**src/rtl/pc_unit_if.sv**
```systemverilog
// Request/response bundle between the 6502 sequencer, the PC stage and the shared inc_dec.
interface pc_unit_if #(parameter int NBIT = 16);
  logic            pc_inc;
  logic            pc_load;
  logic [NBIT-1:0] load_addr;
  logic            br_take;
  logic [7:0]      br_off;
  logic [NBIT-1:0] idec_in;
  logic            idec_op;
  logic [NBIT-1:0] idec_out;
  logic [NBIT-1:0] pc_out;
  logic            busy;
  logic            page_cross;

  modport slave (
    input  pc_inc, pc_load, load_addr, br_take, br_off, idec_out,
    output idec_in, idec_op, pc_out, busy, page_cross
  );

  modport master (
    output pc_inc, pc_load, load_addr, br_take, br_off, idec_out,
    input  idec_in, idec_op, pc_out, busy, page_cross
  );
endinterface

```
**src/rtl/pc_unit.sv**
```systemverilog
// 6502 program counter stage: load, increment via shared inc_dec, and relative
// branches with a one-cycle high-byte fix-up on page crossing.
module pc_unit #(
  parameter int              NBIT     = 16,
  parameter logic [NBIT-1:0] RESET_PC = 16'hFFFC
) (
  input  logic        clk,
  input  logic        rst_n,
  pc_unit_if.slave    bus
);
  typedef enum logic {IDLE = 1'b0, BR_FIX = 1'b1} state_t;

  state_t          state_q, state_d;
  logic [NBIT-1:0] pc_q, pc_d;
  logic            hi_dir_q, hi_dir_d;
  logic [8:0]      sum9;

  assign sum9 = {1'b0, pc_q[7:0]} + {1'b0, bus.br_off};

  always_ff @(posedge clk or negedge rst_n) begin
    if (!rst_n) begin
      state_q  <= IDLE;
      pc_q     <= RESET_PC;
      hi_dir_q <= 1'b0;
    end else begin
      state_q  <= state_d;
      pc_q     <= pc_d;
      hi_dir_q <= hi_dir_d;
    end
  end

  always_comb begin
    state_d  = state_q;
    pc_d     = pc_q;
    hi_dir_d = hi_dir_q;
    unique case (state_q)
      IDLE: begin
        if (bus.pc_load) begin
          pc_d = bus.load_addr;
        end else if (bus.br_take) begin
          pc_d[7:0] = sum9[7:0];
          // Carry disagreeing with the offset sign means the high byte must move.
          if (bus.br_off[7] ^ sum9[8]) begin
            hi_dir_d = ~bus.br_off[7];
            state_d  = BR_FIX;
          end
        end else if (bus.pc_inc) begin
          pc_d = bus.idec_out;
        end
      end
      BR_FIX: begin
        pc_d[NBIT-1:8] = hi_dir_q ? pc_q[NBIT-1:8] + 8'd1 : pc_q[NBIT-1:8] - 8'd1;
        state_d        = IDLE;
      end
      default: state_d = IDLE;
    endcase
  end

  // The state bit is itself a flop, so both strobes are glitch-free.
  assign bus.busy       = (state_q == BR_FIX);
  assign bus.page_cross = (state_q == BR_FIX);
  assign bus.pc_out     = pc_q;
  assign bus.idec_in    = pc_q;
  assign bus.idec_op    = 1'b1;
endmodule

```
**src/flat_wrapper.sv**
```systemverilog
// flat-port wrapper written by rule: the top's interface ports become plain ports
module pc_unit_flat 
#(
  parameter int              NBIT     = 16,
  parameter logic [NBIT-1:0] RESET_PC = 16'hFFFC
)
  (clk, rst_n, bus_pc_inc, bus_pc_load, bus_load_addr, bus_br_take, bus_br_off, bus_idec_out, bus_idec_in, bus_idec_op, bus_pc_out, bus_busy, bus_page_cross);
  pc_unit_if #(.NBIT(NBIT)) bus_i ();
  input  logic clk;
  input  logic rst_n;
  input wire logic [$bits(bus_i.pc_inc)-1:0] bus_pc_inc;
  input wire logic [$bits(bus_i.pc_load)-1:0] bus_pc_load;
  input wire logic [$bits(bus_i.load_addr)-1:0] bus_load_addr;
  input wire logic [$bits(bus_i.br_take)-1:0] bus_br_take;
  input wire logic [$bits(bus_i.br_off)-1:0] bus_br_off;
  input wire logic [$bits(bus_i.idec_out)-1:0] bus_idec_out;
  output wire logic [$bits(bus_i.idec_in)-1:0] bus_idec_in;
  output wire logic [$bits(bus_i.idec_op)-1:0] bus_idec_op;
  output wire logic [$bits(bus_i.pc_out)-1:0] bus_pc_out;
  output wire logic [$bits(bus_i.busy)-1:0] bus_busy;
  output wire logic [$bits(bus_i.page_cross)-1:0] bus_page_cross;
  assign bus_i.pc_inc = bus_pc_inc;
  assign bus_i.pc_load = bus_pc_load;
  assign bus_i.load_addr = bus_load_addr;
  assign bus_i.br_take = bus_br_take;
  assign bus_i.br_off = bus_br_off;
  assign bus_i.idec_out = bus_idec_out;
  assign bus_idec_in = bus_i.idec_in;
  assign bus_idec_op = bus_i.idec_op;
  assign bus_pc_out = bus_i.pc_out;
  assign bus_busy = bus_i.busy;
  assign bus_page_cross = bus_i.page_cross;
  pc_unit #(.NBIT(NBIT), .RESET_PC(RESET_PC)) u_core (.clk(clk), .rst_n(rst_n), .bus(bus_i));
endmodule
```
**config.mk**
```make
export PLATFORM = ihp-sg13g2
export DESIGN_NAME = pc_unit_flat
export DESIGN_NICKNAME = d
export VERILOG_FILES = /design/src/rtl/pc_unit_if.sv /design/src/rtl/pc_unit.sv /design/src/flat_wrapper.sv
export SDC_FILE = /design/constraint.sdc
export NUM_CORES = 1
export LEC_CHECK = 0
export BUFFER_PORTS_ARGS = -buffer_cell sg13g2_buf_4
export CORE_MARGIN = 22
export CORE_UTILIZATION = 45
export DETAILED_ROUTE_END_ITERATION = 6
export GPL_ROUTABILITY_DRIVEN = 0
export GPL_TIMING_DRIVEN = 0
export PLACE_DENSITY_LB_ADDON = 0.15
export SLEW_MARGIN = 0
export SYNTH_ARGS = -nofsm -noshare
export SYNTH_HDL_FRONTEND = slang
export SYNTH_SLANG_ARGS = --single-unit
```
**constraint.sdc**
```tcl
create_clock -name clk -period 1 [get_ports clk]
set_input_delay 0.1 -clock clk [delete_from_list [all_inputs] [get_ports clk]]
set_output_delay 0.1 -clock clk [all_outputs]
set_load 0.005 [all_outputs]
```
==> key figures, run 1 <==
Logic synthesis
  • Synth cell count leaders: 36 x o21ai_1, 25 x buf_1, 21 x nand2_1
  • Flops & latches, synth: 18
  • Post-synth top area share: 28.28%
  • Netlist cell types: 31
  • Count leader, synth: o21ai_1
  • Synth warnings: 1
  • Post-synthesis sequential area ratio: 28.28%
  • Syn Area/Cell: 12.14 µm²
  • Post-synthesis cell count: 257
  • Post-Syn Nets: 302
  • Mapped cell area: 3119 µm²
  • Area leader, netlist: dfrbpq_1
  • Top post-synthesis cells by area: dfrbpq_1 28%, o21ai_1 10%, buf_1 5.8%, nand2_1 4.9%, a22oi_1 4.9%
  • Top_reg_cell synth: dfrbpq_1

Critical path
  • Critical Path RT: 1.06 ns
  • CP max FO: 3
  • Setup Crit Path Kind: flip-flop to flip-flop
  • Crit path arrival time: 1.24 ns
  • Critical Path Sink Type: flip-flop
  • Startpoint types: flip-flop

Drt
  • Vias: 2139
  • Wire length per cell: 25.07 µm
  • Initial DRT Pass Iterations: 5
  • DRT Wirelength: 9377 µm
  • Antenna Nets Post-Route: 0
  • Via density per instance: 5.719
  • Drt initial violations: 149
  • # DRC: 0

Clocking
  • Hold buffer count at cts: 0
  • Latest clock arrival within the worst-skew pair: 0.19 ns
  • Clk buf depth: 2
  • Clock Root Buffer: buf_4
  • CTS buffer count: 5
  • # H-tree levels: 2
  • TritonCTS sink count: 18
  • Clock Pin Slew Worst Setup and Hold Paths: 0.05 ns
  • CTS tree: done

Timing
  • Min setup slack post-route: -0.1824 ns
  • RSZ-0062 raised after global routing: yes
  • Slew @ Worst Pin: 0.2637 ns
  • Fin Clk Skew: 0.009686 ns
  • Slew margin rel.: 89.48%
  • Max-fanout violation count: 0
  • Final max-slew violation count: 0
  • Count of final setup violators: 9
  • Final Hold Fails: 0
  • Crit path time final: 1.182 ns
  • F_max: 845.7 MHz
  • Period utilization: 118.2%

Final layout
  • Register Area: 896.3 µm²
  • Area Growth Syn to Fin: 51.83%
  • Nets: 418
  • Area of the multi-input gates: 1985 µm²
  • Non-filler instance count after layout: 374
  • Antenna cell count: 0
  • Share of cells above drive strength 1: 35.03%
  • Fillcell total: 353

GRT
  • First-pass GRT wire length: 14020 µm
  • Vias in the first global route: 2205
  • Largest net degree at the start of global routing: 9
  • Gr usage total: 7.819%
  • Initial antenna violation count: 0
  • Overflow after GRT: 0

Place
  • I/O Buffers: 78
  • Placed cells: 345
  • Detailed placement HPWL: 7339 µm

Floorplanning
  • Core area: 6592 µm²
  • Die width: 127.3 µm
  • Tapcell Cnt: 0
  • Number of I/O pins: 80
  • Initial Util: 47.32%
  • Core Rows: 21
  • Die Area: 16190 µm²
  • DIE HEIGHT: 127.3 µm

Power and ir drop
  • Peak supply drop: 6.923 mV
  • Leakage: 149.3 nW
  • Pwr per Cell Area: 664.9 nW/µm²
  • Power Total: 3.149 mW

Run
  • MaxCap Viol Count: 0

Min path
  • Worst hold path class: input pin to async pin

Status
  • Failing checks: setup timing
  • Outcome: complete, but fails checks
flip-flops by register name, indices dropped and copies added (netlist names):
register and cells:
u_core.bus.idec_in 16, u_core.bus.busy 1, u_core.hi_dir_q 1
metal layers:
metal	vias up	global-route usage, %	share of wire, %	routed length, µm
Metal5	-	0	0	0
Metal4	0	0	2.9	269
Metal3	55	12.92	45	4244
Metal2	959	19.11	52	4864
Metal1	1125	-	-	-
power by group:
group          total, mW  switching, mW  internal [mW]
Sequential          1.28          0.103           1.18
Clock              0.404          0.202          0.202
Combinational       1.46          0.669          0.791
Total               3.15          0.974           2.17
what timing repair did:
item	4_1_cts	5_1_grt
setup endpoints to repair	16	14
pin swaps	29	21
gates resized for setup	28	11
setup buffers	26	5
layout by cell type, fill, tap and decap left out, types with 2 or more instances in the layout:
cell      count
a21o_1        7
dfrbpq_1     10
nand4_1       4
nand3b_1      2
buf_4        86
dfrbpq_2      8
inv_2         4
nand2b_1     12
buf_1        46
a21oi_2       6
nand2_1      20
inv_4         3
inv_1        17
a21oi_1      10
a221oi_1      4
mux2_1        7
o21ai_1      36
nor2_1       14
a22oi_1      14
xnor2_1       6
nor4_2        2
buf_2         7
nor3_1       10
buf_8         2
and2_1        3
nand3_1       9
nor2b_1       5
nor3_2        7
or2_1         4
layout make-up:
class                   count  share of cell area [%]
plain buffers              26                   4.674
repair buffers            109                   29.39
tie cells                   1                  0.1533
clock inverters             2                  0.2299
clock buffers               6                   1.686
inverters                  22                   3.027
multi-input cells         190                   41.92
flip-flops and latches     18                   18.93
worst paths after layout:
path,start,end,slack (ns),cells after the start
worst max-delay path,u_core.bus.idec_in[1]$_DFFE_PN0P_,u_core.bus.idec_in[7]$_DFFE_PN1P_,-0.18,7
worst min-delay path,rst_n,u_core.bus.idec_in[9]$_DFFE_PN1P_,0.1,1
worst max register to register,u_core.bus.idec_in[1]$_DFFE_PN0P_,u_core.bus.idec_in[7]$_DFFE_PN1P_,-0.18,7
worst min register to register,u_core.bus.idec_in[14]$_DFFE_PN1P_,u_core.bus.idec_in[14]$_DFFE_PN1P_,0.32,1
max in group asynchronous,rst_n,u_core.bus.idec_in[12]$_DFFE_PN1P_,0.57,2
min in group clk,bus_load_addr[0],u_core.bus.idec_in[0]$_DFFE_PN0P_,0.13,3
through the flow:
step	hold WS [ns]	cell area, µm²	utilization [%]	setup TNS, ns	setup slack [ns]
floorplan	0.1970	3126	-	-0.3210	-0.1007
global route	0.09239	4736	71.84	-1.947	-0.2568
CTS	0.1031	4683	71.04	-1.048	-0.1554
finish	0.09844	4736	71.84	-1.275	-0.1824
global placement	0.3000	4258	64.60	-2.315	-0.2562
detailed placement	0.3008	4331	65.70	-3.938	-0.4225
logic make-up (layout without fill, tap and decap cells):
logic type / Yosys count / after routing / share of synthesized area [%]
XOR/XNOR: 6 / 6 / 2.793
buffers and inverters: 48 / 165 / 10.53
flip-flops: 18 / 18 / 28.28
multiplexers: 7 / 7 / 4.073
AND/OR/NAND/NOR: 100 / 100 / 29.03
other: 1 / 1 / 0.2327
AO/OA/AOI/OAI: 77 / 77 / 25.06
critical path, cell delays in order, from the launching register on:
cell	delay [ns]
dfrbpq_2	0.20
a22oi_1	0.10
o21ai_1	0.14
nand4_1	0.17
buf_2	0.13
a21oi_2	0.09
o21ai_1	0.10
a221oi_1	0.13
(Power assumes the default switching activity.)
==> run 2, diff against run 1 <==
Settings changed: ABC_AREA set to 1.
Clock period 1 ns to 1.2 ns, I/O delays scaled along.
==> run 2 against run 1 <==
Net effect:
- the run still ends with setup timing unresolved
- non-clock buffer count is 13 higher
- via count down 11%
- flip-flop and latch count is the same
- clock skew down 0.0058 ns
- critical path type unchanged
- largest power group unchanged
==> key figures, run 2 <==
Timing
  • Period utilization: 104.7% (-14 points)
  • Final Hold Fails: 0 (unchanged)
  • Slew @ Worst Pin: 0.2594 ns (-0.004345 ns)
  • F_max: 795.9 MHz (-5.9%)
  • Max-fanout violation count: 0 (unchanged)
  • Min setup slack post-route: -0.05641 ns (+0.1260 ns)
  • Slew margin rel.: 89.66% (+0.17 points)
  • Crit path time final: 1.256 ns (+0.07401 ns)
  • RSZ-0062 raised after global routing: yes
  • Count of final setup violators: 9 (unchanged)
  • Fin Clk Skew: 0.003861 ns (-0.005825 ns)
  • Final max-slew violation count: 0 (unchanged)

Final layout
  • Commonest non-fill, non-tap cell in the layout: buf_4
  • Most frequent cells in the layout: 85 x buf_4, 63 x buf_1, 36 x nand2_1
  • Design area: 4373 µm² (-7.7%)
  • Antenna cell count: 0 (unchanged)
  • Nets: 407 (-2.6%)
  • Non-filler instance count after layout: 362 (-3.2%)
  • Area Growth Syn to Fin: 60.35%
  • Share of cells above drive strength 1: 32.60% (-2.4 points)
  • Max FFs per register: 16 (unchanged)

Clocking
  • CTS tree: done
  • Clk buf depth: 2 (unchanged)
  • Clock Pin Slew Worst Setup and Hold Paths: 0.04 ns (about the same)
  • CTS buffer count: 5 (unchanged)
  • # H-tree levels: 2 (unchanged)
  • TritonCTS sink count: 18 (unchanged)
  • Hold buffer count at cts: 0 (unchanged)
  • Latest clock arrival within the worst-skew pair: 0.19 ns (about the same)
  • Clock Root Buffer: buf_4

Logic synthesis
  • Netlist cell types: 25 (-19%)
  • Flops & latches, synth: 18 (unchanged)
  • Syn Area/Cell: 11.96 µm² (-1.4%)
  • Top_reg_cell synth: dfrbpq_1
  • Area leader, netlist: dfrbpq_1
  • Post-Syn Nets: 273 (-9.6%)
  • Post-synth top area share: 32.34% (+4.1 points)
  • Synth warnings: 1 (unchanged)
  • Post-synthesis sequential area ratio: 32.34% (+4.1 points)
  • Mapped cell area: 2727 µm² (-13%)
  • Synth cell count leaders: 40 x nand2_1, 30 x inv_1, 20 x nand3_1, 20 x o21ai_1, 19 x buf_1
  • Top post-synthesis cells by area: dfrbpq_1 32%, nand2_1 11%, nand3_1 6.7%, o21ai_1 6.7%, inv_1 6.0%
  • Count leader, synth: nand2_1
  • Post-synthesis cell count: 228 (-11%)

Critical path
  • Critical Path RT: 1.26 ns (+0.20 ns)
  • Slack of the worst reg-to-reg path: -0.06 ns (+0.13 ns)
  • Startpoint types: flip-flop
  • Worst r2r src: u_core.bus.idec_in[0]$_DFFE_PN0P_
  • CP max FO: 4 (+1)
  • Crit path arrival time: 1.32 ns (+0.08 ns)
  • Setup Crit Path Kind: flip-flop to flip-flop
  • Critical Path Sink Type: flip-flop
  • Crit path launch: u_core.bus.idec_in[0]$_DFFE_PN0P_
  • Worst reg2reg endpoint: u_core.hi_dir_q$_DFFE_PN0P_
  • FF-to-FF path depth: 13 (+6)

Floorplanning
  • Core Rows: 20 (-4.8%)
  • Die Area: 14850 µm² (-8.3%)
  • Die width: 121.8 µm (-4.2%)
  • Number of I/O pins: 80 (unchanged)
  • DIE HEIGHT: 121.8 µm (-4.2%)
  • Core area: 5879 µm² (-11%)
  • Tapcell Cnt: 0 (unchanged)
  • Initial Util: 46.39% (-0.93 points)

Power and ir drop
  • Sw frac: 32.43% (+1.5 points)
  • Leakage: 127.9 nW (-14%)
  • P_int: 1.936 mW (-11%)
  • Reg power frac: 36.8% (-4.0 points)
  • Logic pwr share: 52.4% (+6.0 points)
  • Clock power frac: 10.9% (-1.9 points)
  • Net Switching: 929.3 µW (-4.6%)
  • Pwr per Cell Area: 655.4 nW/µm² (-1.4%)
  • Peak supply drop: 5.050 mV (-27%)

Place
  • I/O Buffers: 78 (unchanged)
  • Placed cells: 314 (-9.0%)
  • Detailed placement HPWL: 6044 µm (-18%)
  • Placed cell areas: 3917 µm² (-9.6%)

GRT
  • Initial antenna violation count: 0 (unchanged)
  • Gr usage total: 7.846% (+0.027 points)
  • Vias in the first global route: 1919 (-13%)
  • Overflow after GRT: 0 (unchanged)
  • Largest net degree at the start of global routing: 9 (unchanged)
  • First-pass GRT wire length: 12630 µm (-9.9%)

Drt
  • Drt initial violations: 94 (-37%)
  • Vias: 1903 (-11%)
  • DRT Wirelength: 8085 µm (-14%)
  • Antenna Nets Post-Route: 0 (unchanged)
  • Wire length per cell: 22.33 µm (-11%)
  • # DRC: 0 (unchanged)
  • Via density per instance: 5.257 (-8.1%)
  • Initial DRT Pass Iterations: 4 (-1)

Run
  • MaxCap Viol Count: 0 (unchanged)

Min path
  • Worst hold path class: input pin to async pin

Status
  • Failing checks: setup timing
  • Outcome: complete, but fails checks
[run 2: cell count changes in the layout (fill, tap and decap cells not counted), sizes merged, moves of 10 or more]
cell / delta
nor3: -14
buf: +12
a21oi: -10
nand3: +11
nand2: +29
o21ai: -16
[run 2: power by group through the flow]
stage | registers (mW) | logic [mW] | clock network [mW]
finish | 1.05 | 1.50 | 0.311
global route | 1.06 | 1.68 | 0.335
CTS | 1.05 | 1.48 | 0.311
detailed placement | 1.05 | 1.22 | 0
global placement | 1.05 | 1.18 | 0
floorplan | 1.04 | 0.692 | 0
[run 2: timing repair]
item | CTS | global route
pin swaps | 9 | 9
setup buffers | 46 | 28
resized for setup | 14 | 6
setup endpoints to repair | 12 | 16
[run 2: routing by layer]
| metal | vias up | track usage, % | wire length [µm] |
|---|---|---|---|
| Metal4 | 0 | 0.3639 | 234 |
| Metal1 | 1022 | - | - |
| Metal2 | 832 | 21.24 | 4660 |
| Metal3 | 49 | 11.15 | 3190 |
| Metal5 | - | 0 | 0 |
[run 2: worst max path at each step]
stage | cells past startpoint | end
3_5_place_dp | 15 | u_core.bus.idec_in[14]$_DFFE_PN1P_
6_report | 13 | u_core.hi_dir_q$_DFFE_PN0P_
5_1_grt | 13 | u_core.bus.idec_in[15]$_DFFE_PN1P_
2_1_floorplan | 14 | u_core.bus.idec_in[7]$_DFFE_PN1P_
4_1_cts | 13 | u_core.bus.idec_in[6]$_DFFE_PN1P_
3_3_place_gp | 6 | u_core.bus.idec_in[10]$_DFFE_PN1P_
[run 2: per-stage QoR]
stage | setup slack, ns | power, mW | hold WS [ns] | util (%) | TNS [ns]
6_report | -0.05641 | 2.866 | 0.1274 | 74.38 | -0.3263
5_1_grt | -0.1658 | 3.080 | 0.1184 | 74.38 | -1.401
4_1_cts | -0.05237 | 2.839 | 0.1279 | 74.20 | -0.1851
3_5_place_dp | -0.2438 | 2.267 | 0.2945 | 66.64 | -1.530
3_3_place_gp | -0.1702 | 2.230 | 0.2975 | 65.65 | -1.159
2_1_floorplan | 0.02576 | 1.732 | 0.2170 | - | 0
[run 2: cells by family (layout without fill, tap and decap cells)]
kind of cell,after synthesis,count (layout),share of synthesized area [%]
xor gates and xnor gates,10,10,5.324
other,1,1,0.2662
AOI/OAI and AO/OA,46,46,17.95
buffers and inverters,51,185,12.44
DFF,18,18,32.34
and+or+nand+nor,102,102,31.68
[run 2: layout make-up]
cell class / instances / area (µm²)
plain buffers: 20 / 152.4
clock buffers: 5 / 72.58
clock inverters: 2 / 10.89
fillers: 288 / 1506
inverters: 30 / 165.1
multi-input cells: 158 / 1530
flip-flops and latches: 18 / 887.2
tie cells: 1 / 7.258
repair buffers: 128 / 1548
[run 2: critical path, stage by stage, from the launching register on]
cell	delay [ns]
dfrbpq_2	0.19
nand2_2	0.05
o21ai_1	0.14
nand2_2	0.09
nand2_2	0.05
nand2_2	0.05
nand2_2	0.05
nand2_2	0.06
nand2_2	0.04
nand3_1	0.08
buf_4	0.10
nand3_1	0.05
nand3_1	0.10
a21oi_1	0.09
==> run 3, diff against run 2 <==
==> constraint.sdc (replaced) <==
create_clock -name clk -period 1.3 [get_ports clk]
set_input_delay 0.195 -clock clk [delete_from_list [all_inputs] [get_ports clk]]
set_output_delay 0.195 -clock clk [all_outputs]
set_load 0.005 [all_outputs]
==> run 3 against run 2 <==
Net effect:
- the run now ends clean
- critical path depth is 1 higher
- clock power shrank 9.0%
- first-iteration DRC count is 18% lower
- clock-buffer cell count stayed put
- fmax increased by 0.29%
- via count shrank 5.3%
- register-to-register slack better by 0.10 ns
- critical path type unchanged
- cell count shrank 3.6%
- combinational power fell by 13%
- sequential share of layout area up 0.57 points
- highest routed layer unchanged
- total power is 10% lower
- critical endpoint is now u_core.bus.idec_in[15]$_DFFE_PN1P_
==> key figures, run 3 (synthesis gave the netlist of run 2 again) <==
Critical path
  • Crit path arrival time: 1.33 ns (about the same)
  • Critical Path RT: 1.37 ns (+0.11 ns)
  • Crit path largest cell delay: 0.21 ns (+0.02 ns)
  • Worst-path cell chain: buf_16, xnor2_1, nor2_2, nor2_2, a21oi_2, nand2_2, nand2_2, buf_1, nand3_1, nand2_1, nand2_1, nand3_1, nand2_1, nand2_1
  • Crit path top cell by count: nand2_1
  • Critical path's slowest cell: dfrbpq_2
  • Critical Path Sink Type: flip-flop
  • Setup Crit Path Kind: flip-flop to flip-flop
  • Startpoint types: flip-flop
  • Worst r2r src: u_core.hi_dir_q$_DFFE_PN0P_
  • Worst reg2reg endpoint: u_core.bus.idec_in[15]$_DFFE_PN1P_
  • FF-to-FF path depth: 14 (+1)
  • CP max FO: 4 (unchanged)
  • Slack of the worst reg-to-reg path: 0.05 ns (+0.10 ns)

Clocking
  • Hold buffer count at cts: 0 (unchanged)
  • CTS tree: done
  • # H-tree levels: 2 (unchanged)
  • Clk buf depth: 2 (unchanged)
  • TritonCTS sink count: 18 (unchanged)
  • Latest clock arrival within the worst-skew pair: 0.19 ns (about the same)
  • Clock Root Buffer: buf_4
  • Clock Pin Slew Worst Setup and Hold Paths: 0.04 ns (about the same)
  • CTS buffer count: 5 (unchanged)

Timing
  • Period utilization: 96.37% (-8.3 points)
  • Final max-slew violation count: 0 (unchanged)
  • Final Hold Fails: 0 (unchanged)
  • F_max: 798.2 MHz (+0.29%)
  • Slew margin rel.: 86.35% (-3.3 points)
  • Max-fanout violation count: 0 (unchanged)
  • Crit path time final: 1.253 ns (-0.003630 ns)
  • Fin Clk Skew: 0.003329 ns (-0.0005316 ns)
  • Count of final setup violators: 0 (-9)
  • RSZ-0062 raised after global routing: yes
  • TNS Setup: 0 ns (+0.3263 ns)
  • Slew @ Worst Pin: 0.3423 ns (+0.08292 ns)

Final layout
  • Area of the multi-input gates: 1510 µm² (-1.3%)
  • Nets: 394 (-3.2%)
  • Area Growth Syn to Fin: 55.95%
  • Antenna cell count: 0 (unchanged)
  • Commonest non-fill, non-tap cell in the layout: buf_4
  • Max FFs per register: 16 (unchanged)
  • Share of cells above drive strength 1: 31.52% (-1.1 points)
  • Most frequent cells in the layout: 85 x buf_4, 53 x buf_1, 39 x nand2_1
  • Register Area: 887.2 µm² (unchanged)
  • Fillcell total: 302 (+4.9%)

Drt
  • Antenna Nets Post-Route: 0 (unchanged)
  • Via density per instance: 5.163 (-1.8%)
  • Wire length per cell: 21.89 µm (-2.0%)
  • Drt initial violations: 77 (-18%)
  • DRT Wirelength: 7641 µm (-5.5%)
  • # DRC: 0 (unchanged)
  • Initial DRT Pass Iterations: 4 (unchanged)
  • Vias: 1802 (-5.3%)

GRT
  • Metal4 Use GR: 0% (-0.36 points)
  • Largest net degree at the start of global routing: 9 (unchanged)
  • Gr usage total: 7.184% (-0.66 points)
  • Overflow after GRT: 0 (unchanged)
  • Initial antenna violation count: 0 (unchanged)
  • Metal3 Resource Use GR: 10.55% (-0.60 points)
  • Vias in the first global route: 1807 (-5.8%)
  • Metal2 Use GR: 19.32% (-1.9 points)
  • First-pass GRT wire length: 11520 µm (-8.8%)
  • GRT busiest layer: Metal2

Floorplanning
  • Number of I/O pins: 80 (unchanged)
  • Core Rows: 20 (unchanged)
  • Initial Util: 46.39% (unchanged)
  • Die Area: 14850 µm² (unchanged)
  • Die width: 121.8 µm (unchanged)
  • Tapcell Cnt: 0 (unchanged)
  • DIE HEIGHT: 121.8 µm (unchanged)
  • Core area: 5879 µm² (unchanged)

Run
  • MaxCap Viol Count: 0 (unchanged)

Power and ir drop
  • Power Total: 2.566 mW (-10%)
  • Leakage: 132.9 nW (+3.9%)
  • Peak supply drop: 4.714 mV (-6.7%)
  • Pwr per Cell Area: 603.3 nW/µm² (-7.9%)

Place
  • Detailed placement HPWL: 6044 µm (unchanged)
  • I/O Buffers: 78 (unchanged)

Status
  • Outcome: finished, final reports clean

Min path
  • Worst hold path class: input pin to async pin
[run 3: worst max path at each step]
stage                                                  from                            endpoint  cells after the start
final                           u_core.hi_dir_q$_DFFE_PN0P_  u_core.bus.idec_in[15]$_DFFE_PN1P_                     14
after global routing            u_core.hi_dir_q$_DFFE_PN0P_  u_core.bus.idec_in[15]$_DFFE_PN1P_                     14
after CTS                 u_core.bus.idec_in[1]$_DFFE_PN0P_         u_core.hi_dir_q$_DFFE_PN0P_                     12
after detailed placement        u_core.hi_dir_q$_DFFE_PN0P_  u_core.bus.idec_in[14]$_DFFE_PN1P_                     15
after global placement                          bus_pc_load  u_core.bus.idec_in[10]$_DFFE_PN1P_                      7
after floorplan           u_core.bus.idec_in[0]$_DFFE_PN0P_   u_core.bus.idec_in[7]$_DFFE_PN1P_                     14
[run 3: worst max-delay path, delay by kind of cell (launching register included)]
kind / cells / cell delay (ns)
flops: 1 / 0.21
xor+xnor: 1 / 0.11
buf+inv: 2 / 0.16
simple gates: 10 / 0.57
compound gates: 1 / 0.09
[run 3: final cells by class]
type | instances | area share [%]
clock inverters | 2 | 0.2560
inverters | 30 | 3.882
flip-flops and latches | 18 | 20.86
plain buffers | 20 | 3.584
multi-input cells | 158 | 35.49
clock buffers | 5 | 1.706
repair buffers | 115 | 34.04
tie cells | 1 | 0.1706
[run 3: stage by stage]
stage | cell area [µm²] | setup slack [ns] | hold WS (ns) | instances | util (%)
floorplan | 2727 | 0.1258 | 0.2819 | 228 | -
global placement | 3859 | -0.1043 | 0.2975 | 306 | 65.65
detailed placement | 3917 | -0.1438 | 0.2945 | 314 | 66.64
CTS | 4168 | 0.01095 | 0.2030 | 340 | 70.90
global route | 4253 | -0.06710 | 0.1934 | 349 | 72.35
finish | 4253 | 0.04722 | 0.2036 | 349 | 72.35
[run 3: routing by layer]
layer,wire length (µm),vias up
Metal5,0,-
Metal4,155,0
Metal3,3097,37
Metal2,4388,775
Metal1,-,990
[run 3: repair_timing]
| action | CTS | global route |
|---|---|---|
| setup buffers | 20 | 13 |
| resized for setup | 8 | 4 |
| endpoints found under the hold margin | 0 | 0 |
| pin swaps | 3 | 8 |
| endpoints found under the setup margin | 9 | 13 |
[run 3: power breakdown]
group | internal [mW] | switching [mW]
Sequential | 0.907 | 0.0676
Clock | 0.146 | 0.137
Combinational | 0.700 | 0.608
